This run uses the IHP SG13G2 PDK with a modified .lib file. The gates' delay, capacitance and power values were changed, so the results differ from those of the original IHP SG13G2. The other PDK files (.lef, .gds, wire RC) are unchanged.

$ cat config.mk
export PLATFORM = ihp-sg13g2
export DESIGN_NAME = riscv_trace_monitor
export DESIGN_NICKNAME = d
export VERILOG_FILES = /design/src/rtl/riscv_trace_monitor.sv
export SDC_FILE = /design/constraint.sdc
export NUM_CORES = 1
export LEC_CHECK = 0
export ABC_AREA = 1
export BUFFER_PORTS_ARGS = -buffer_cell sg13g2_buf_2
export CAP_MARGIN = 40
export CORE_ASPECT_RATIO = 0.5
export CORE_UTILIZATION = 32
export CTS_BUF_LIST = sg13g2_buf_2 sg13g2_buf_4 sg13g2_buf_8
export DETAILED_ROUTE_END_ITERATION = 8
export GPL_TIMING_DRIVEN = 1
export LIB_FILES = /design/modified/sg13g2_stdcell_typ_1p20V_25C.lib
export PLACE_DENSITY = 0.52
export SYNTH_ARGS = -nofsm -noshare
export SYNTH_HDL_FRONTEND = slang
export SYNTH_SLANG_ARGS = --single-unit
export TNS_END_PERCENT = 100
$ cat constraint.sdc
create_clock -name clk -period 7.3 [get_ports clk]
set_input_delay 0.73 -clock clk [delete_from_list [all_inputs] [get_ports clk]]
set_output_delay 0.73 -clock clk [all_outputs]
set_load 0.02 [all_outputs]
$ cat src/rtl/riscv_trace_monitor.sv
// ----------------------------------------------------------------------------
// riscv_trace_monitor
//   Watches the core debug port (debug_pc/debug_instr) every clock, records
//   each new PC/instruction pair into a circular trace buffer and decides the
//   end of a test in hardware: the halt instruction ends the run as PASS, and a
//   RUN-cycle timeout ends it as FAIL. The trace is drained through a
//   valid/ready read port in any state.
//
//   Optional feature macro: TRACE_TIMESTAMP_EN
//     defined     -> every entry also stores the RUN cycle count at capture;
//                    rd_cycle shows the head stamp (0 when empty).
//     not defined -> no stamp storage and no rd_cycle port.
//
// Ports
//   clk, rst_n           clock (rising edge), asynchronous active-low reset
//   start                1-cycle pulse: begins/restarts a run (ignored in RUN)
//   debug_pc/debug_instr core retire stream, sampled every clock
//   rd_valid/rd_ready    trace head handshake; pop on rd_valid && rd_ready
//   rd_pc/rd_instr       head entry contents
//   rd_cycle             head entry cycle stamp (TRACE_TIMESTAMP_EN only)
//   count                buffer occupancy 0..DEPTH
//   overflow             sticky: a capture was dropped because buffer full
//   done/pass            run finished / run finished by halt instruction
//   cycles               RUN cycles elapsed, saturating
// ----------------------------------------------------------------------------
module riscv_trace_monitor #(
  parameter int unsigned DEPTH          = 16,
  parameter logic [31:0] HALT_INSTR     = 32'h0000_0013,
  parameter int unsigned TIMEOUT_CYCLES = 100
) (
  input  logic                       clk,
  input  logic                       rst_n,
  input  logic                       start,
  input  logic [31:0]                debug_pc,
  input  logic [31:0]                debug_instr,
  output logic                       rd_valid,
  input  logic                       rd_ready,
  output logic [31:0]                rd_pc,
  output logic [31:0]                rd_instr,
`ifdef TRACE_TIMESTAMP_EN
  output logic [31:0]                rd_cycle,
`endif
  output logic [$clog2(DEPTH):0]     count,
  output logic                       overflow,
  output logic                       done,
  output logic                       pass,
  output logic [31:0]                cycles
);

  localparam int unsigned AW = $clog2(DEPTH);
  localparam int unsigned CW = AW + 1;
  localparam logic [CW-1:0] FULL_CNT = CW'(DEPTH);
  // Last RUN cycle value before the timeout fires; only used when enabled.
  localparam logic [31:0] TO_LAST  = 32'(TIMEOUT_CYCLES) - 32'd1;
  localparam bit          TO_EN    = (TIMEOUT_CYCLES != 0);

  typedef enum logic [1:0] {
    S_IDLE = 2'd0,
    S_RUN  = 2'd1,
    S_PASS = 2'd2,
    S_FAIL = 2'd3
  } state_t;

  state_t            r_state;
  state_t            w_state_nxt;
  logic [AW-1:0]     r_wptr;
  logic [AW-1:0]     r_rptr;
  logic [CW-1:0]     r_count;
  logic              r_overflow;
  logic [31:0]       r_cycles;
  logic [31:0]       r_last_pc;
  logic              r_last_vld;

  logic [31:0]       r_mem_pc    [DEPTH];
  logic [31:0]       r_mem_instr [DEPTH];
`ifdef TRACE_TIMESTAMP_EN
  logic [31:0]       r_mem_cycle [DEPTH];
`endif

  logic w_run;
  logic w_halt;
  logic w_timeout;
  logic w_cap_evt;
  logic w_pop;
  logic w_full;
  logic w_wr;
  logic w_drop;
  logic w_restart;

  assign w_run     = (r_state == S_RUN);
  assign w_halt    = w_run && (debug_instr == HALT_INSTR);
  assign w_timeout = w_run && TO_EN && (r_cycles == TO_LAST);
  // A new entry is due when nothing has been captured yet this run or the PC moved.
  assign w_cap_evt = w_run && (!r_last_vld || (debug_pc != r_last_pc));
  assign w_pop     = rd_valid && rd_ready;
  assign w_full    = (r_count == FULL_CNT);
  // A simultaneous pop frees the slot, so a full buffer can still accept.
  assign w_wr      = w_cap_evt && (!w_full || w_pop);
  assign w_drop    = w_cap_evt && w_full && !w_pop;
  assign w_restart = start && (r_state != S_RUN);

  // Next-state logic for the run controller; halt takes priority over timeout.
  always_comb begin
    w_state_nxt = r_state;
    case (r_state)
      S_IDLE: begin
        if (start) w_state_nxt = S_RUN;
        else       w_state_nxt = S_IDLE;
      end
      S_RUN: begin
        if (w_halt)         w_state_nxt = S_PASS;
        else if (w_timeout) w_state_nxt = S_FAIL;
        else                w_state_nxt = S_RUN;
      end
      S_PASS, S_FAIL: begin
        if (start) w_state_nxt = S_RUN;
        else       w_state_nxt = r_state;
      end
      default: w_state_nxt = S_IDLE;
    endcase
  end

  // Run controller state register.
  always_ff @(posedge clk or negedge rst_n) begin
    if (!rst_n) r_state <= S_IDLE;
    else        r_state <= w_state_nxt;
  end

  // Buffer pointers, occupancy, sticky overflow, cycle counter and last-PC tracker.
  always_ff @(posedge clk or negedge rst_n) begin
    if (!rst_n) begin
      r_wptr     <= '0;
      r_rptr     <= '0;
      r_count    <= '0;
      r_overflow <= 1'b0;
      r_cycles   <= 32'd0;
      r_last_pc  <= 32'd0;
      r_last_vld <= 1'b0;
    end else if (w_restart) begin
      r_wptr     <= '0;
      r_rptr     <= '0;
      r_count    <= '0;
      r_overflow <= 1'b0;
      r_cycles   <= 32'd0;
      r_last_vld <= 1'b0;
    end else begin
      if (w_wr)  r_wptr <= r_wptr + AW'(1);
      if (w_pop) r_rptr <= r_rptr + AW'(1);
      case ({w_wr, w_pop})
        2'b10:   r_count <= r_count + CW'(1);
        2'b01:   r_count <= r_count - CW'(1);
        default: r_count <= r_count;
      endcase
      if (w_drop) r_overflow <= 1'b1;
      if (w_run && (r_cycles != 32'hFFFF_FFFF)) r_cycles <= r_cycles + 32'd1;
      if (w_cap_evt) begin
        r_last_pc  <= debug_pc;
        r_last_vld <= 1'b1;
      end
    end
  end

  // Trace storage write port; contents are only observed through valid entries.
  always_ff @(posedge clk) begin
    if (w_wr && !w_restart) begin
      r_mem_pc[r_wptr]    <= debug_pc;
      r_mem_instr[r_wptr] <= debug_instr;
`ifdef TRACE_TIMESTAMP_EN
      r_mem_cycle[r_wptr] <= r_cycles;
`endif
    end
  end

  assign rd_valid = (r_count != '0);
  assign rd_pc    = rd_valid ? r_mem_pc[r_rptr]    : 32'd0;
  assign rd_instr = rd_valid ? r_mem_instr[r_rptr] : 32'd0;
`ifdef TRACE_TIMESTAMP_EN
  assign rd_cycle = rd_valid ? r_mem_cycle[r_rptr] : 32'd0;
`endif
  assign count    = r_count;
  assign overflow = r_overflow;
  assign done     = (r_state == S_PASS) || (r_state == S_FAIL);
  assign pass     = (r_state == S_PASS);
  assign cycles   = r_cycles;

endmodule

$ cat ihp-sg13g2_excerpts/config.mk
# From ihp-sg13g2/config.mk (excerpt)
# The design's config.mk overrides what is set with ?=.
export DONT_USE_CELLS += \
sg13g2_lgcp_1 \
sg13g2_sighold \
sg13g2_slgcp_1 \
sg13g2_dfrbp_2
export MIN_ROUTING_LAYER    ?= Metal2
export MAX_ROUTING_LAYER    ?= Metal5
$ cat ihp-sg13g2_excerpts/tech.lef
# From ihp-sg13g2/lef/sg13g2_tech.lef (excerpt)
LAYER Metal2
  TYPE ROUTING ;
  DIRECTION VERTICAL ;
  PITCH 0.48 ;
  WIDTH 0.20 ;
END Metal2
LAYER Metal3
  TYPE ROUTING ;
  DIRECTION HORIZONTAL ;
  PITCH 0.42 ;
  WIDTH 0.20 ;
END Metal3
LAYER Metal4
  TYPE ROUTING ;
  DIRECTION VERTICAL ;
  PITCH 0.48 ;
  WIDTH 0.20 ;
END Metal4
LAYER Metal5
  TYPE ROUTING ;
  DIRECTION HORIZONTAL ;
  PITCH 0.42 ;
  WIDTH 0.20 ;
END Metal5
# From ihp-sg13g2/lef/sg13g2_stdcell.lef (excerpt)
SITE CoreSite
  CLASS CORE ;
  SIZE 0.48 BY 3.78 ;
END CoreSite
$ cat ihp-sg13g2_excerpts/setRC.tcl
# From ihp-sg13g2/setRC.tcl (excerpt)
# kohm/um and pF/um, for estimates until the routed wires are extracted.
set_layer_rc -layer Metal2 -resistance 2.53519E-03 -capacitance 1.69121E-04
set_layer_rc -layer Metal3 -resistance 1.54329E-03 -capacitance 1.82832E-04
set_layer_rc -layer Metal4 -resistance 6.31424E-04 -capacitance 1.66454E-04
set_layer_rc -layer Metal5 -resistance 6.84051E-04 -capacitance 8.57431E-05
set_wire_rc -signal -resistance 2.07259E-03 -capacitance 1.73072E-04
set_wire_rc -clock -resistance 2.48603E-03 -capacitance 1.44812E-04
$ cat ihp-sg13g2_excerpts/modified/cells.lib
/* Modified .lib (not the original IHP SG13G2 values) */
/* Excerpt of the modified library that the flow read. It holds, for a selection of cell families,
   the type with the most total area after synthesis (run 1). It also covers part of the worst setup
   path after synthesis (run 1). Delay tables are given for some arcs of that path, cut to the rows
   and columns near its slews and loads. The other tables are samples, cut to their first index
   points. Everything else is left out. */
/* /design/modified/sg13g2_stdcell_typ_1p20V_25C.lib (modified) */
library (sg13g2_stdcell_typ_1p20V_25C) {
  delay_model : table_lookup;
  capacitive_load_unit (1,pf);
  leakage_power_unit : "1pW";
  time_unit : "1ns";
  voltage_unit : "1V";
  nom_voltage : 1.2;
  power_lut_template (POWER_7x7ds1) {
    variable_1 : input_transition_time;
    variable_2 : total_output_net_capacitance;
  }
  lu_table_template (TIMING_DELAY_7x7ds1) {
    variable_1 : input_net_transition;
    variable_2 : total_output_net_capacitance;
  }
  power_lut_template (passive_POWER_7x1ds1) {
    variable_1 : input_transition_time;
  }
  cell (sg13g2_a21oi_1) {
    area : 9.072;
    cell_leakage_power : 263.297;
    pin (Y) {
      direction : "output";
      function : "!((A1*A2)+B1)";
      max_capacitance : 0.3;
      internal_power () {
        related_pin : "B1";
        rise_power (POWER_7x7ds1) {
          index_1 ("0.0186, 0.0966, 0.174");
          index_2 ("0.001, 0.0234, 0.039");
          values ( \
            "0.0025355, 0.00304138, 0.00299471", \
            "0.00246829, 0.00276001, 0.00281431", \
            "0.0026424, 0.00267346, 0.00274074" \
          );
        }
      }
    }
    pin (A1) {
      direction : "input";
      capacitance : 0.00283308;
    }
    pin (A2) {
      direction : "input";
      capacitance : 0.00286652;
    }
    pin (B1) {
      direction : "input";
      capacitance : 0.00270559;
    }
  }
  cell (sg13g2_a21oi_2) {
    area : 14.5152;
    pin (Y) {
      direction : "output";
      function : "!((A1*A2)+B1)";
      max_capacitance : 0.6;
      timing () {
        related_pin : "A1";
        timing_sense : negative_unate;
        timing_type : combinational;
        cell_fall (TIMING_DELAY_7x7ds1) {
          index_1 ("0.0966, 0.174, 0.3294");
          index_2 ("0.001, 0.0468, 0.078");
          values ( \
            "0.0662729, 0.182686, 0.24993", \
            "0.0838919, 0.220989, 0.292104", \
            "0.108106, 0.281702, 0.364569" \
          );
        }
      }
    }
    pin (A1) {
      direction : "input";
      capacitance : 0.00546426;
    }
    pin (A2) {
      direction : "input";
      capacitance : 0.00571546;
    }
    pin (B1) {
      direction : "input";
      capacitance : 0.0053017;
    }
  }
  cell (sg13g2_and2_1) {
    area : 9.072;
    cell_leakage_power : 202.287;
    pin (X) {
      direction : "output";
      function : "(A*B)";
      max_capacitance : 0.3;
      timing () {
        related_pin : "A";
        timing_sense : positive_unate;
        timing_type : combinational;
        cell_rise (TIMING_DELAY_7x7ds1) {
          index_1 ("0.0186, 0.0966");
          index_2 ("0.001, 0.0234, 0.039");
          values ( \
            "0.110054, 0.224236, 0.296783", \
            "0.163489, 0.279287, 0.351708" \
          );
        }
      }
    }
    pin (A) {
      direction : "input";
      capacitance : 0.00310192;
    }
    pin (B) {
      direction : "input";
      capacitance : 0.00309407;
    }
  }
  cell (sg13g2_buf_1) {
    area : 7.2576;
    cell_leakage_power : 169.888;
    pin (X) {
      direction : "output";
      function : "A";
      max_capacitance : 0.3;
    }
    pin (A) {
      direction : "input";
      capacitance : 0.0026708;
    }
  }
  cell (sg13g2_buf_16) {
    area : 45.36;
    pin (X) {
      direction : "output";
      function : "A";
      max_capacitance : 4.8;
      timing () {
        related_pin : "A";
        timing_sense : positive_unate;
        timing_type : combinational;
        cell_fall (TIMING_DELAY_7x7ds1) {
          index_1 ("0.0186, 0.0966, 0.174");
          index_2 ("0.001, 0.3744");
          values ( \
            "0.0719601, 0.147698", \
            "0.114179, 0.191392", \
            "0.14221, 0.221752" \
          );
        }
      }
    }
    pin (A) {
      direction : "input";
      capacitance : 0.0201189;
    }
  }
  cell (sg13g2_dfrbpq_1) {
    area : 48.9888;
    cell_leakage_power : 719.828;
    pin (Q) {
      direction : "output";
      function : "IQ";
      max_capacitance : 0.3;
      timing () {
        related_pin : "CLK";
        timing_sense : non_unate;
        timing_type : rising_edge;
        cell_rise (TIMING_DELAY_7x7ds1) {
          index_1 ("0.0186, 0.0966, 0.174");
          index_2 ("0.0234, 0.039");
          values ( \
            "0.192754, 0.230439", \
            "0.225941, 0.263727", \
            "0.248168, 0.285944" \
          );
        }
      }
    }
    pin (CLK) {
      direction : "input";
      capacitance : 0.00384986;
      internal_power () {
        rise_power (passive_POWER_7x1ds1) {
          index_1 ("0.0186, 0.0966");
          values ( \
            "0.0159074, 0.0153511" \
          );
        }
      }
    }
    pin (D) {
      direction : "input";
      capacitance : 0.00197327;
    }
    pin (RESET_B) {
      direction : "input";
      capacitance : 0.00707046;
    }
    ff (IQ,IQN) {
      clear : "RESET_B'";
      clocked_on : "CLK";
      next_state : "D";
    }
  }
  cell (sg13g2_inv_1) {
    area : 5.4432;
    cell_leakage_power : 86.9444;
    pin (Y) {
      direction : "output";
      function : "!(A)";
      max_capacitance : 0.3;
      timing () {
        related_pin : "A";
        timing_sense : negative_unate;
        timing_type : combinational;
        cell_fall (TIMING_DELAY_7x7ds1) {
          index_1 ("0.0966, 0.174");
          index_2 ("0.001, 0.0234");
          values ( \
            "0.0638916, 0.189739", \
            "0.0811549, 0.244551" \
          );
        }
      }
    }
    pin (A) {
      direction : "input";
      capacitance : 0.00367034;
    }
  }
  cell (sg13g2_mux2_1) {
    area : 18.144;
    cell_leakage_power : 524.702;
    pin (X) {
      direction : "output";
      function : "(!S*A0)+(S*A1)";
      max_capacitance : 0.3;
      timing () {
        related_pin : "A0";
        timing_sense : positive_unate;
        timing_type : combinational;
        cell_rise (TIMING_DELAY_7x7ds1) {
          index_1 ("0.0186, 0.0966, 0.174");
          index_2 ("0.001, 0.0234, 0.039");
          values ( \
            "0.131419, 0.248891, 0.322731", \
            "0.190493, 0.30852, 0.38252", \
            "0.230693, 0.350205, 0.424443" \
          );
        }
      }
    }
    pin (A0) {
      direction : "input";
      capacitance : 0.00294738;
    }
    pin (A1) {
      direction : "input";
      capacitance : 0.00305769;
    }
    pin (S) {
      direction : "input";
      capacitance : 0.00535333;
    }
  }
  cell (sg13g2_nand2b_1) {
    area : 9.072;
    cell_leakage_power : 268.812;
    pin (Y) {
      direction : "output";
      function : "!(!A_N*B)";
      max_capacitance : 0.3;
    }
    pin (A_N) {
      direction : "input";
      capacitance : 0.00307179;
    }
    pin (B) {
      direction : "input";
      capacitance : 0.00414476;
    }
  }
  cell (sg13g2_nand4_1) {
    area : 10.8864;
    pin (Y) {
      direction : "output";
      function : "!(A*B*C*D)";
      max_capacitance : 0.3;
      timing () {
        related_pin : "A";
        timing_sense : negative_unate;
        timing_type : combinational;
        cell_fall (TIMING_DELAY_7x7ds1) {
          index_1 ("0.174, 0.3294");
          index_2 ("0.001, 0.0234");
          values ( \
            "0.147469, 0.43898", \
            "0.185694, 0.526095" \
          );
        }
      }
    }
    pin (A) {
      direction : "input";
      capacitance : 0.00393331;
    }
    pin (B) {
      direction : "input";
      capacitance : 0.00412417;
    }
    pin (C) {
      direction : "input";
      capacitance : 0.00414983;
    }
    pin (D) {
      direction : "input";
      capacitance : 0.0041091;
    }
  }
  cell (sg13g2_nor2_1) {
    area : 7.2576;
    cell_leakage_power : 88.7281;
    pin (Y) {
      direction : "output";
      function : "!(A+B)";
      max_capacitance : 0.3;
      internal_power () {
        related_pin : "B";
        rise_power (POWER_7x7ds1) {
          index_1 ("0.0186, 0.0966");
          index_2 ("0.001, 0.0234");
          values ( \
            "0.00259791, 0.00308382", \
            "0.00250089, 0.00278923" \
          );
        }
      }
    }
    pin (A) {
      direction : "input";
      capacitance : 0.00334475;
    }
    pin (B) {
      direction : "input";
      capacitance : 0.00321097;
    }
  }
  cell (sg13g2_nor3_2) {
    area : 16.3296;
    pin (Y) {
      direction : "output";
      function : "!(A+B+C)";
      max_capacitance : 0.6;
      timing () {
        related_pin : "A";
        timing_sense : negative_unate;
        timing_type : combinational;
        cell_rise (TIMING_DELAY_7x7ds1) {
          index_1 ("0.0186, 0.0966, 0.174");
          index_2 ("0.001, 0.0468");
          values ( \
            "0.10124, 0.398044", \
            "0.137591, 0.437713", \
            "0.159174, 0.469232" \
          );
        }
      }
    }
    pin (A) {
      direction : "input";
      capacitance : 0.00633566;
    }
    pin (B) {
      direction : "input";
      capacitance : 0.00632698;
    }
    pin (C) {
      direction : "input";
      capacitance : 0.00612904;
    }
  }
  cell (sg13g2_o21ai_1) {
    area : 9.072;
    cell_leakage_power : 254.546;
    pin (Y) {
      direction : "output";
      function : "!((A1+A2)*B1)";
      max_capacitance : 0.3;
      timing () {
        related_pin : "A1";
        timing_sense : negative_unate;
        timing_type : combinational;
        cell_rise (TIMING_DELAY_7x7ds1) {
          index_1 ("0.0186, 0.0966");
          index_2 ("0.001, 0.0234");
          values ( \
            "0.108952, 0.364512", \
            "0.155418, 0.417332" \
          );
        }
      }
    }
    pin (A1) {
      direction : "input";
      capacitance : 0.00404586;
    }
    pin (A2) {
      direction : "input";
      capacitance : 0.00400872;
    }
    pin (B1) {
      direction : "input";
      capacitance : 0.00385156;
    }
  }
  cell (sg13g2_or2_1) {
    area : 9.072;
    cell_leakage_power : 268.854;
    pin (X) {
      direction : "output";
      function : "(A+B)";
      max_capacitance : 0.3;
      timing () {
        related_pin : "A";
        timing_sense : positive_unate;
        timing_type : combinational;
        cell_rise (TIMING_DELAY_7x7ds1) {
          index_1 ("0.0186, 0.0966");
          index_2 ("0.001, 0.0234");
          values ( \
            "0.0800407, 0.173724", \
            "0.132813, 0.22724" \
          );
        }
      }
    }
    pin (A) {
      direction : "input";
      capacitance : 0.00234531;
    }
    pin (B) {
      direction : "input";
      capacitance : 0.00218226;
    }
  }
  cell (sg13g2_tiehi) {
    area : 7.2576;
    cell_leakage_power : 87.0991;
    pin (L_HI) {
      direction : "output";
      function : "1";
    }
  }
  cell (sg13g2_xnor2_1) {
    area : 14.5152;
    cell_leakage_power : 358.371;
    pin (Y) {
      direction : "output";
      function : "!(A^B)";
      max_capacitance : 0.3;
      timing () {
        related_pin : "A";
        timing_sense : non_unate;
        timing_type : combinational;
        cell_rise (TIMING_DELAY_7x7ds1) {
          index_1 ("0.0186, 0.0966, 0.174");
          index_2 ("0.001, 0.0234, 0.039");
          values ( \
            "0.0669072, 0.22929, 0.339907", \
            "0.100783, 0.268857, 0.379921", \
            "0.121828, 0.303031, 0.415055" \
          );
        }
      }
    }
    pin (A) {
      direction : "input";
      capacitance : 0.00584666;
    }
    pin (B) {
      direction : "input";
      capacitance : 0.00529184;
    }
  }
}
The following results are with the modified .lib, not the original.
# The excerpt's cells in the synthesized netlist (run 1)
# synth_cell_usage
lib_cell	n	area_um2
dfrbpq_1	1105	54132.6
a21oi_1	1626	14751.1
nor2_1	1212	8796.2
buf_1	537	3897.3
o21ai_1	290	2630.9
inv_1	396	2155.5
nand2b_1	203	1841.6
mux2_1	57	1034.2
nand4_1	15	163.3
xnor2_1	11	159.7
nor3_2	6	98.0
and2_1	9	81.6
buf_16	1	45.4
a21oi_2	1	14.5
or2_1	1	9.1
tiehi	1	7.3
other types (15)	636	5907.4
total	6107	95725.6

# Cell delays on the worst setup path before layout (run 1)
# OpenSTA, ideal clock, no wires.
# synth_path_start
path_type	register to register
launch_clk_at_ns	0.0000
# synth_arcs
lib_cell	arc	edge_in_out	in_slew_ns	load_pF	cell_delay_ns	out_arrival_ns
dfrbpq_1	CLK->Q	rise->rise	0.0000	0.0334	0.2089	0.2089
inv_1	A->Y	rise->fall	0.1245	0.0137	0.1492	0.3582
nor3_2	A->Y	fall->rise	0.1080	0.0144	0.2290	0.5871
nand4_1	A->Y	rise->fall	0.1980	0.0130	0.3136	0.9007
nor3_2	C->Y	fall->rise	0.2846	0.0153	0.2588	1.1595
nand3_1	A->Y	rise->fall	0.2398	0.0158	0.3120	1.4714
nor3_2	C->Y	fall->rise	0.2640	0.0124	0.2293	1.7008
nand3_1	A->Y	rise->fall	0.2114	0.0129	0.2672	1.9679
nor3_2	C->Y	fall->rise	0.2254	0.0152	0.2403	2.2082
nand3_1	A->Y	rise->fall	0.2267	0.0127	0.2706	2.4787
nor3_2	C->Y	fall->rise	0.2270	0.0178	0.2605	2.7392
nand3_1	A->Y	rise->fall	0.2482	0.0042	0.1777	2.9169
buf_4	A->X	fall->fall	0.1396	0.0246	0.1487	3.0656
nor4_2	D->Y	fall->rise	0.0431	0.0110	0.1896	3.2552
a21oi_2	A1->Y	rise->fall	0.2312	0.0042	0.1033	3.3585
buf_4	A->X	fall->fall	0.0693	0.0558	0.1427	3.5012
buf_16	A->X	fall->fall	0.0653	0.0619	0.1097	3.6109
nand2_2	A->Y	fall->rise	0.0330	0.0042	0.0418	3.6527
nand2_1	B->Y	rise->fall	0.0550	0.0020	0.0738	3.7265
# synth_path_end
arrival_time_ns	3.7265
required_ns	7.1897
path_slack_ns	3.4632

The following results are with the modified .lib, not the original.
==> reports/metrics.yaml, run 1 <==
power_and_ir_drop:
  power_density_nw_per_um2: 276
  intPower_mw: 22.6
  switching_share_pct: 26.3
  p_total_mw: 30.8
  p_leak_nw: 18000
  seq_power_share_pct: 59.4
  pwr-share-comb_pct: 26.4
  p_clk_share_pct: 14.2
  peakVddDrop_uv: 3350
  power_switching_mw: 8.10
synthesis:
  synth_top_cells_by_count: "a21oi_1 (1626), nor2_1 (1212), dfrbpq_1 (1105)"
  ys_types: 31
  yosysSeqAreaShare_pct: 56.5
  ys_seq_elements: 1105
  yosys-top-cells-area: "dfrbpq_1 (57%), a21oi_1 (15%), nor2_1 (9.2%)"
  synth_cells: 6107
  netlist_area_sq_um: 95700
  yosysMostFrequentCell: "a21oi_1"
  yosysTopAreaCellShare_pct: 56.5
  yosys_warnings: 1
  synth_top_area_cell: "dfrbpq_1"
  synth.avg_cell_area_sq_um: 15.7
  synthFlopType: "dfrbpq_1"
critical_path:
  cp-end-kind: "register"
  timing_worst_setup_path_type: "register to register"
  crit_fanout: 8
  cp_common_cell: "nor3_2"
  worst_path_max_delay_cell: "nand3_1"
  cp_top_family: "simple AND/OR/NAND/NOR gates"
  slowest_delay_ps: 500
  worst-endpoint-arrival_ps: 5810
  path_cells: "nand2_2, nor3_2, nand4_1, nor3_2, nand3_1, nor3_2, nand3_1, nor3_2, nand3_1, nor3_2, nand3_1, nor4_2, a21oi_2, buf_1, buf_1, buf_1, nor2_2, a21oi_1"
  critPathLaunchType: "register"
  cp.required_ps: 7780
  critPathBufInv: 3
  reg2reg_setup_slack_ps: 1980
finish:
  final_area_sq_um: 111000
  diodes: 0
  drive_gt1_share_pct: 5.46
  layout.nets: 7824
  area_growth_pct: 16.2
  n_fill_cell: 18868
  finish.utilization_pct: 37.7
  regArea_sq_um: 54100
  multiInputGateArea_sq_um: 35400
sta:
  drv_fanout: 1
  hold_viol_final: 0
  max_slew_margin_pct: 46.4
  min_period_ps: 5320
  period_share_pct: 72.9
  fin_skew_ps: 29.7
  worstMarginPinSlew_ps: 1340
  rsz0062_at_grt: "no"
  tns_ps: 0
  setup_viol: 0
  layout_setup_ws_ps: 1980
  max_freq_ghz: 0.188
  drv_slew: 0
die:
  die_area_sq_um: 341000
  row_count: 101
  ios: 173
  die_y_microns: 422
  coreArea_sq_um: 295000
  start_util_pct: 32.4
  tapCellCount: 0
  fp.dieW_microns: 808
cts:
  cts_root_buf: "buf_8"
  clk_pin_slew_ps: 40
  numCtsBuffers: 188
  cts_max_path_buffers: 4
  clk_latency_ps: 600
  cts_resized: 0
  cts_setup_buffers: 0
  clock_sinks: 1105
  cts_hold_buf: 0
  cts.htree.levels: 5
  cts_tree: "built"
grt:
  antenna_found_initial: 0
  grt_max_degree: 17
  grt_first_pass_wirelength_microns: 344000
  grt-ovfl-total: 0
  grt_pass1_vias: 45821
  grt_usage_pct: 8.67
run_status:
  violations: "max-fanout violations"
  status: "complete, but fails checks"
run:
  max_cap_viol_count: 0
route:
  routed_wl_microns: 233000
  wl_per_cell_microns: 30.0
  drtIter0Drc: 1611
  routed-via-count: 44131
  dr.pass1.iters: 7
  vias_per_cell: 5.68
  ant_nets: 0
  route.detailed.drc: 0
placement:
  dp_hpwl_microns: 180000
  pre_cts_slack_ps: 1610
  place_area_sq_um: 107000
  port_buffers: 172
  gp_congestion: 0.474
min_path:
  hold_path_class: "register to register"
## power groups by stage
stage / clock (mW) / combinational, mW / sequential, mW
after global placement: 0 / 8.09 / 18.4
final: 4.36 / 8.13 / 18.3
after CTS: 4.40 / 8.21 / 18.3
after global routing: 4.64 / 9.17 / 18.5
after floorplan: 0 / 5.40 / 18.1
after detailed placement: 0 / 8.17 / 18.4
## layout by cell type (no fill, tap or decap), drive strengths merged
cell type  netlist  routed
nand3          152     152
xnor2           11      11
buf            545    1180
or2              1       1
a22oi           56      56
nand2b         203     203
inv            396     398
tiehi            1    1024
a21oi         1627    1627
a221oi          35      35
dfrbpq        1105    1105
xor2             7       7
nand4           15      15
nand3b           9       9
nor2          1233    1233
nand2          215     215
nor4            25      25
nor3            65      65
nor2b           50      50
o21ai          290     290
and2             9       9
mux2            57      57
## layout make-up
type	count	share of cell area (%)
multi-input cells	4060	31.8
repair buffers	981	6.71
inverters	396	1.94
flip-flops and latches	1105	48.6
tie cells	1024	6.68
clock buffers	199	4.22
clock inverters	2	0.0212
## registers in the layout (all words and copies together) (netlist names)
name	cells
cycles	32
overflow	1
r_last_pc	32
r_mem_pc	512
r_mem_instr	512
r_wptr	4
r_rptr	4
count	5
r_last_vld	1
r_state	2
## worst reg2reg max path: stages, from the launching register on
cell,delay [ps]
dfrbpq_1,210
nand2_2,150
nor3_2,230
nand4_1,390
nor3_2,320
nand3_1,410
nor3_2,290
nand3_1,370
nor3_2,300
nand3_1,320
nor3_2,320
nand3_1,500
nor4_2,360
a21oi_2,220
buf_1,220
buf_1,220
buf_1,230
nor2_2,100
a21oi_1,50
## path summary, 6_finish.rpt
kind	to	from	cells after the start
max	cycles[13]$_DFFE_PN0P_	cycles[0]$_DFFE_PN0P_	18
min	r_mem_instr[6][5]$_DFFE_PP_	r_mem_instr[6][5]$_DFFE_PP_	2
max reg2reg	cycles[13]$_DFFE_PN0P_	cycles[0]$_DFFE_PN0P_	18
min reg2reg	r_mem_instr[6][5]$_DFFE_PP_	r_mem_instr[6][5]$_DFFE_PP_	2
max in group asynchronous	r_rptr[1]$_DFFE_PN0P_	rst_n	6
min in group asynchronous	r_last_vld$_DFFE_PN0P_	rst_n	1
## kinds of logic after synthesis
| group | share of synthesized area [%] |
|---|---|
| buf+inv | 6.49 |
| simple gates | 16.3 |
| xor+xnor | 0.273 |
| flops | 56.5 |
| compound gates | 19.3 |
| mux | 1.08 |
| other cells | 0.00758 |
## metrics by stage
step / hold WS (ps) / std cells
final: 311 / 7767
after global routing: 249 / 7767
after CTS: 295 / 7767
after detailed placement: 298 / 7566
after global placement: 294 / 7566
after floorplan: 283 / 7130
## layer usage
| layer | up-vias | track usage, % | wire length [microns] |
|---|---|---|---|
| Metal1 | 23460 | - | - |
| Metal3 | 391 | 16.5 | 121000 |
| Metal4 | 6 | 0.0325 | 2650 |
| Metal5 | - | 0 | 71 |
| Metal2 | 20274 | 18.2 | 110000 |
Power figures use the tool's default switching activity.
==> run 2, diff against run 1 <==
--- a/config.mk
+++ b/config.mk
@@ -5,7 +5,7 @@
 export SDC_FILE = /design/constraint.sdc
 export NUM_CORES = 1
 export LEC_CHECK = 0
-export ABC_AREA = 1
+export ABC_AREA = 0
 export BUFFER_PORTS_ARGS = -buffer_cell sg13g2_buf_2
 export CAP_MARGIN = 40
 export CORE_ASPECT_RATIO = 0.5
==> constraint.sdc (replaced) <==
create_clock -name clk -period 4.9 [get_ports clk]
set_input_delay 0.49 -clock clk [delete_from_list [all_inputs] [get_ports clk]]
set_output_delay 0.49 -clock clk [all_outputs]
set_load 0.02 [all_outputs]
The following results are with the modified .lib, not the original.
==> reports/metrics.yaml, run 2 <==
sta:
  rsz0062_at_grt: "no"  # unchanged
  drv_fanout: 1  # unchanged
  worstMarginPinSlew_ps: 1320  # was 1340 ps
  fin_skew_ps: 33.1  # was 29.7 ps
  setup_viol: 0  # unchanged
  min_period_ps: 3930
  max_slew_margin_pct: 47.3  # was 46.4%
  period_share_pct: 80.2
  hold_viol_final: 0  # unchanged
  tns_ps: 0  # unchanged
  max_freq_ghz: 0.255
  drv_slew: 0  # unchanged
finish:
  reg_top3: "r_mem_instr x512, r_mem_pc x512"  # unchanged
  most-common-layout-cells: "dfrbpq_1 (1105), mux2_1 (1096), tiehi (1024)"  # was a21oi_1 (1626), nor2_1 (1212), dfrbpq_1 (1105)
  n_fill_cell: 17533  # was 18868
  diodes: 0  # unchanged
  area_growth_pct: 13.9  # was 16.2%
  drive_gt1_share_pct: 10.1  # was 5.46%
  final_common_cell: "dfrbpq_1"  # was a21oi_1
  finish.utilization_pct: 36.6  # was 37.7%
  layout.nets: 4877  # was 7824
route:
  ant_nets: 0  # unchanged
  vias_per_cell: 6.07  # was 5.68
  routed-via-count: 29280  # was 44131
  routed_wl_microns: 195000  # was 233000 microns
  dr.pass1.iters: 4  # was 7
  wl_per_cell_microns: 40.5  # was 30.0 microns
  drtIter0Drc: 996  # was 1611
  route.detailed.drc: 0  # unchanged
grt:
  grt_usage_pct: 7.35  # was 8.67%
  grt-ovfl-total: 0  # unchanged
  grt_max_degree: 17  # unchanged
  grt_pass1_vias: 33149  # was 45821
  antenna_found_initial: 0  # unchanged
  grt_first_pass_wirelength_microns: 283000  # was 344000 microns
power_and_ir_drop:
  power_density_nw_per_um2: 442  # was 276 nW/um^2
  peakVddDrop_uv: 8260  # was 3350 uV
  p_leak_nw: 18700  # was 18000 nW
  p_total_mw: 47.4  # was 30.8 mW
critical_path:
  crit_fanout: 8  # unchanged
  worst-endpoint-arrival_ps: 3440  # was 5810 ps
  critPathLaunchType: "register"  # unchanged
  r2r-start: "r_last_pc[4]$_DFFE_PN0P_"  # was cycles[0]$_DFFE_PN0P_
  rr_worst_depth: 10  # was 18
  slowest_delay_ps: 580  # was 500 ps
  cp-end-kind: "output pin"  # was register
  cp.required_ps: 4410  # was 7780 ps
  worst_path_max_delay_cell: "mux4_1"  # was nand3_1
  startpoint: "r_rptr[2]$_DFFE_PN0P_"  # was cycles[0]$_DFFE_PN0P_
  timing_worst_setup_path_type: "register to output pin"  # was register to register
  path_cells: "buf_2, buf_1, buf_1, mux4_1, mux4_1, nor2b_1, buf_2"  # was nand2_2, nor3_2, nand4_1, nor3_2, nand3_1, nor3_2, nand3_1, nor3_2, nand3_1, nor3_2, nand3_1, nor4_2, a21oi_2, buf_1, buf_1, buf_1, nor2_2, a21oi_1
synthesis:
  yosysTopAreaCellShare_pct: 57.4  # was 56.5%
  synthFlopType: "dfrbpq_1"  # unchanged
  synth_top_area_cell: "dfrbpq_1"  # unchanged
  synth_top_cells_by_count: "dfrbpq_1 (1105), mux2_1 (1096), mux4_1 (299)"  # was a21oi_1 (1626), nor2_1 (1212), dfrbpq_1 (1105)
  yosysSeqAreaShare_pct: 57.4  # was 56.5%
  netlist_area_sq_um: 94300  # was 95700 sq um
  ys_types: 36  # was 31
  synth.avg_cell_area_sq_um: 28.4  # was 15.7 sq um
  ys_seq_elements: 1105  # unchanged
  yosys_warnings: 1  # unchanged
  synth_cells: 3321  # was 6107
  yosysMostFrequentCell: "dfrbpq_1"  # was a21oi_1
  yosys-top-cells-area: "dfrbpq_1 (57%), mux2_1 (21%), mux4_1 (12%)"  # was dfrbpq_1 (57%), a21oi_1 (15%), nor2_1 (9.2%)
die:
  die_area_sq_um: 336000  # was 341000 sq um
  ios: 173  # unchanged
  coreArea_sq_um: 293000  # was 295000 sq um
  start_util_pct: 32.2  # was 32.4%
  fp.dieW_microns: 803  # was 808 microns
  die_y_microns: 419  # was 422 microns
  row_count: 101  # unchanged
  tapCellCount: 0  # unchanged
run_status:
  violations: "max-fanout violations"  # unchanged
  status: "complete, but fails checks"  # unchanged
cts:
  cts_tree: "built"  # unchanged
  clock_sinks: 1105  # unchanged
  cts_setup_buffers: 0  # unchanged
  cts_resized: 0  # unchanged
  numCtsBuffers: 188  # unchanged
  cts_root_buf: "buf_8"  # unchanged
  cts_hold_buf: 0  # unchanged
  cts_max_path_buffers: 4  # unchanged
  clk_latency_ps: 600  # about the same
  clk_pin_slew_ps: 40  # about the same
  cts.htree.levels: 5  # unchanged
placement:
  port_buffers: 172  # unchanged
  gp_congestion: 0.440  # was 0.474
  dp_hpwl_microns: 145000  # was 180000 microns
run:
  max_cap_viol_count: 0  # unchanged
min_path:
  hold_path_class: "input pin to asynchronous set/reset pin"  # was register to register
run 2: kinds of logic (layout without fill, tap and decap cells):
logic type	after synthesis	after routing	share of synthesized area, %
buffers and inverters	413	890	5.09
xor gates and xnor gates	41	41	0.631
AOI/OAI and AO/OA	92	92	1.03
other	1	1024	0.00769
DFF	1105	1105	57.4
muxes	1395	1395	33.2
and+or+nand+nor	274	274	2.69
run 2: worst paths after layout:
check                      slack, ps                        end
max in group asynchronous       3580  r_last_pc[16]$_DFFE_PN0P_
hold reg to reg                  330     cycles[30]$_DFFE_PN0P_
setup / recovery                 970                  rd_pc[29]
hold / removal                   210     r_state[1]$_DFFE_PN0P_
setup reg to reg                1190  r_mem_pc[8][24]$_DFFE_PP_
min in group clk                 220     cycles[30]$_DFFE_PN0P_
run 2: stage by stage:
step / hold WS, ps / cell area, sq um / std cells / setup slack [ps]
6_report: 212 / 107000 / 4821 / 973
5_1_grt: 100 / 107000 / 4821 / 621
4_1_cts: 126 / 107000 / 4821 / 779
3_5_place_dp: 309 / 103000 / 4619 / 625
3_3_place_gp: 303 / 103000 / 4619 / 619
2_1_floorplan: 274 / 102000 / 4344 / 2220
run 2: final cells by class:
type	instances	area, sq um	area share [%]
sequential	1105	54100	50.4
multi-input combinational	1802	35400	32.9
clock inverter	3	21.8	0.0203
timing repair buffer	663	5590	5.21
tie	1024	7430	6.92
clock buffer	199	4690	4.37
inverter	25	136	0.127
run 2: report_power, final:
group | internal (mW) | switching (mW) | total (mW)
clock network | 3.55 | 2.91 | 6.47
logic | 8.15 | 5.16 | 13.3
registers | 26.0 | 1.62 | 27.6
total | 37.7 | 9.69 | 47.4
run 2: worst max-delay path: cells and delay by family (launching register included):
| kind | cells | cell delay, ps |
|---|---|---|
| DFF | 1 | 340 |
| muxes | 2 | 1030 |
| buffers and inverters | 4 | 1280 |
| and+or+nand+nor | 1 | 180 |
run 2: metal layers:
| metal | part of all wire, % | GRT usage [%] | wire length (microns) |
|---|---|---|---|
| Metal5 | 0 | 0 | 0 |
| Metal4 | 0.46 | 0 | 908 |
| Metal3 | 48 | 13.1 | 93800 |
| Metal2 | 52 | 16.5 | 101000 |
==> run 3, diff against run 2 <==
--- a/config.mk
+++ b/config.mk
@@ -14,7 +14,7 @@
 export DETAILED_ROUTE_END_ITERATION = 8
 export GPL_TIMING_DRIVEN = 1
 export LIB_FILES = /design/modified/sg13g2_stdcell_typ_1p20V_25C.lib
-export PLACE_DENSITY = 0.52
+export PLACE_DENSITY = 0.54
 export SYNTH_ARGS = -nofsm -noshare
 export SYNTH_HDL_FRONTEND = slang
 export SYNTH_SLANG_ARGS = --single-unit
==> constraint.sdc (replaced) <==
create_clock -name clk -period 3.4 [get_ports clk]
set_input_delay 0.34 -clock clk [delete_from_list [all_inputs] [get_ports clk]]
set_output_delay 0.34 -clock clk [all_outputs]
set_load 0.02 [all_outputs]
The following results are with the modified .lib, not the original.
==> reports/metrics.yaml, run 3 (synthesized netlist as in run 2, its figures left out) <==
finish:
  reg_top3: "r_mem_instr x512, r_mem_pc x512"  # unchanged
  drive_gt1_share_pct: 13.6  # was 10.1%
  n_fill_cell: 17283  # was 17533
  area_growth_pct: 17.9  # was 13.9%
  layout.nets: 4972  # was 4877
  most-common-layout-cells: "dfrbpq_1 (1104), mux2_1 (1096), tiehi (1024)"  # was dfrbpq_1 (1105), mux2_1 (1096), tiehi (1024)
  diodes: 0  # unchanged
  final_common_cell: "dfrbpq_1"  # unchanged
  final_cells: 4915  # was 4821
die:
  ios: 173  # unchanged
  row_count: 101  # unchanged
  die_area_sq_um: 336000  # unchanged
  tapCellCount: 0  # unchanged
  start_util_pct: 32.2  # unchanged
  fp.dieW_microns: 803  # unchanged
  die_y_microns: 419  # unchanged
  coreArea_sq_um: 293000  # unchanged
sta:
  layout_setup_ws_ps: 191  # was 973 ps
  worstMarginPinSlew_ps: 766  # was 1320 ps
  period_share_pct: 94.4
  setup_viol: 0  # unchanged
  hold_viol_final: 0  # unchanged
  fin_skew_ps: 34.1  # was 33.1 ps
  min_period_ps: 3210
  tns_ps: 0  # unchanged
  max_freq_ghz: 0.312
  rsz0062_at_grt: "no"  # unchanged
  max_slew_margin_pct: 69.4  # was 47.3%
  drv_slew: 0  # unchanged
  drv_fanout: 1  # unchanged
cts:
  cts_root_buf: "buf_8"  # unchanged
  cts_max_path_buffers: 4  # unchanged
  cts.htree.levels: 5  # unchanged
  clock_sinks: 1105  # unchanged
  numCtsBuffers: 188  # unchanged
  clk_latency_ps: 600  # about the same
  clk_pin_slew_ps: 40  # about the same
  cts_tree: "built"  # unchanged
run:
  max_cap_viol_count: 0  # unchanged
grt:
  antenna_found_initial: 1  # was 0
  grt_usage_pct: 7.32  # was 7.35%
  grt-ovfl-total: 0  # unchanged
  grt_pass1_vias: 33209  # was 33149
  grt_max_degree: 17  # unchanged
  grt_first_pass_wirelength_microns: 283000  # about the same
run_status:
  violations: "max-fanout violations"  # unchanged
  status: "complete, but fails checks"  # unchanged
route:
  route.detailed.drc: 0  # unchanged
  dr.pass1.iters: 5  # was 4
  drtIter0Drc: 1071  # was 996
  wl_metal2_microns: 101000  # about the same
  wl_per_cell_microns: 39.5  # was 40.5 microns
  routed-via-count: 29784  # was 29280
  wl_metal3_microns: 92300  # was 93800 microns
  ant_nets: 0  # unchanged
  routed_wl_microns: 194000  # was 195000 microns
  vias_per_cell: 6.06  # was 6.07
  wl_metal4_microns: 834  # was 908 microns
critical_path:
  cp-end-kind: "output pin"  # unchanged
  crit_fanout: 8  # unchanged
  worst_path_max_delay_cell: "mux4_1"  # unchanged
  cp.required_ps: 3060  # was 4410 ps
  timing_worst_setup_path_type: "register to output pin"  # unchanged
  critPathLaunchType: "register"  # unchanged
  worst-endpoint-arrival_ps: 2870  # was 3440 ps
  path_cells: "buf_8, buf_1, buf_1, mux4_1, mux4_1, nor2b_1, buf_2"  # was buf_2, buf_1, buf_1, mux4_1, mux4_1, nor2b_1, buf_2
  slowest_delay_ps: 560  # was 580 ps
power_and_ir_drop:
  power_density_nw_per_um2: 625  # was 442 nW/um^2
  peakVddDrop_uv: 7100  # was 8260 uV
  p_leak_nw: 18500  # was 18700 nW
placement:
  pre_cts_slack_ps: 4.81  # was 625 ps
  dp.cells: 4699  # was 4619
  gp_congestion: 0.443  # was 0.440
  port_buffers: 172  # unchanged
  dp_hpwl_microns: 146000  # was 145000 microns
min_path:
  hold_path_class: "input pin to register"  # was input pin to asynchronous set/reset pin
[run 3: area by class of cell]
class                   instances  area [sq um]  area share [%]
clock buffers                 199          4690            4.22
flip-flops and latches       1105         54100            48.7
multi-input cells            1802         35400            31.8
repair buffers                758          9400            8.45
tie cells                    1024          7430            6.68
inverters                      25           136           0.122
clock inverters                 2          23.6          0.0212
[run 3: per-layer routing]
layer | part of all wire, % | track usage (%) | up-vias
Metal1 | - | - | 15579
Metal2 | 52 | 16.8 | 14018
Metal3 | 47 | 12.7 | 187
Metal4 | 0.43 | 0.00483 | 0
Metal5 | 0 | 0 | -
[run 3: path summary, 6_finish.rpt]
path	start	endpoint	slack [ps]	cells past startpoint
worst max-delay path	r_rptr[2]$_DFFE_PN0P_	rd_instr[31]	190	7
worst min-delay path	debug_instr[0]	r_mem_instr[15][0]$_DFFE_PP_	90	2
worst max register to register	r_last_pc[5]$_DFFE_PN0P_	r_mem_instr[5][6]$_DFFE_PP_	390	12
worst min register to register	overflow$_DFFE_PN0P_	overflow$_DFFE_PN0P_	320	2
max in group asynchronous	rst_n	cycles[9]$_DFFE_PN0P_	1910	5
min in group asynchronous	rst_n	r_rptr[0]$_DFFE_PN0P_	460	2
[run 3: timing repair]
action,4_1_cts,5_1_grt
setup buffers,0,0
gates resized for setup,12,13
endpoints found under the setup margin,21,18
hold endpoints to repair,22,3
hold buffers,12,3
[run 3: power breakdown]
part           internal [mW]  switching (mW)  total (mW)
Sequential              37.5            2.33        39.8
Combinational           12.7            7.70        20.4
Clock                   5.11            4.18        9.31
Total                   55.3            14.2        69.6
[run 3: critical path: cells and delay by family, from the launching register on]
kind | cells | cell delay [ps]
simple gates | 1 | 180
mux | 2 | 1030
buf+inv | 4 | 790
flops | 1 | 290
[run 3: stage by stage]
step	hold WS [ps]	cell area, sq um	total power, mW	util (%)
after floorplan	274	102000	54.5	-
after global placement	299	106000	60.5	36.2
after detailed placement	310	106000	60.8	36.2
after CTS	3.63	111000	70.0	37.9
after global routing	0.946	111000	72.0	38.0
final	94.7	111000	69.6	38.0
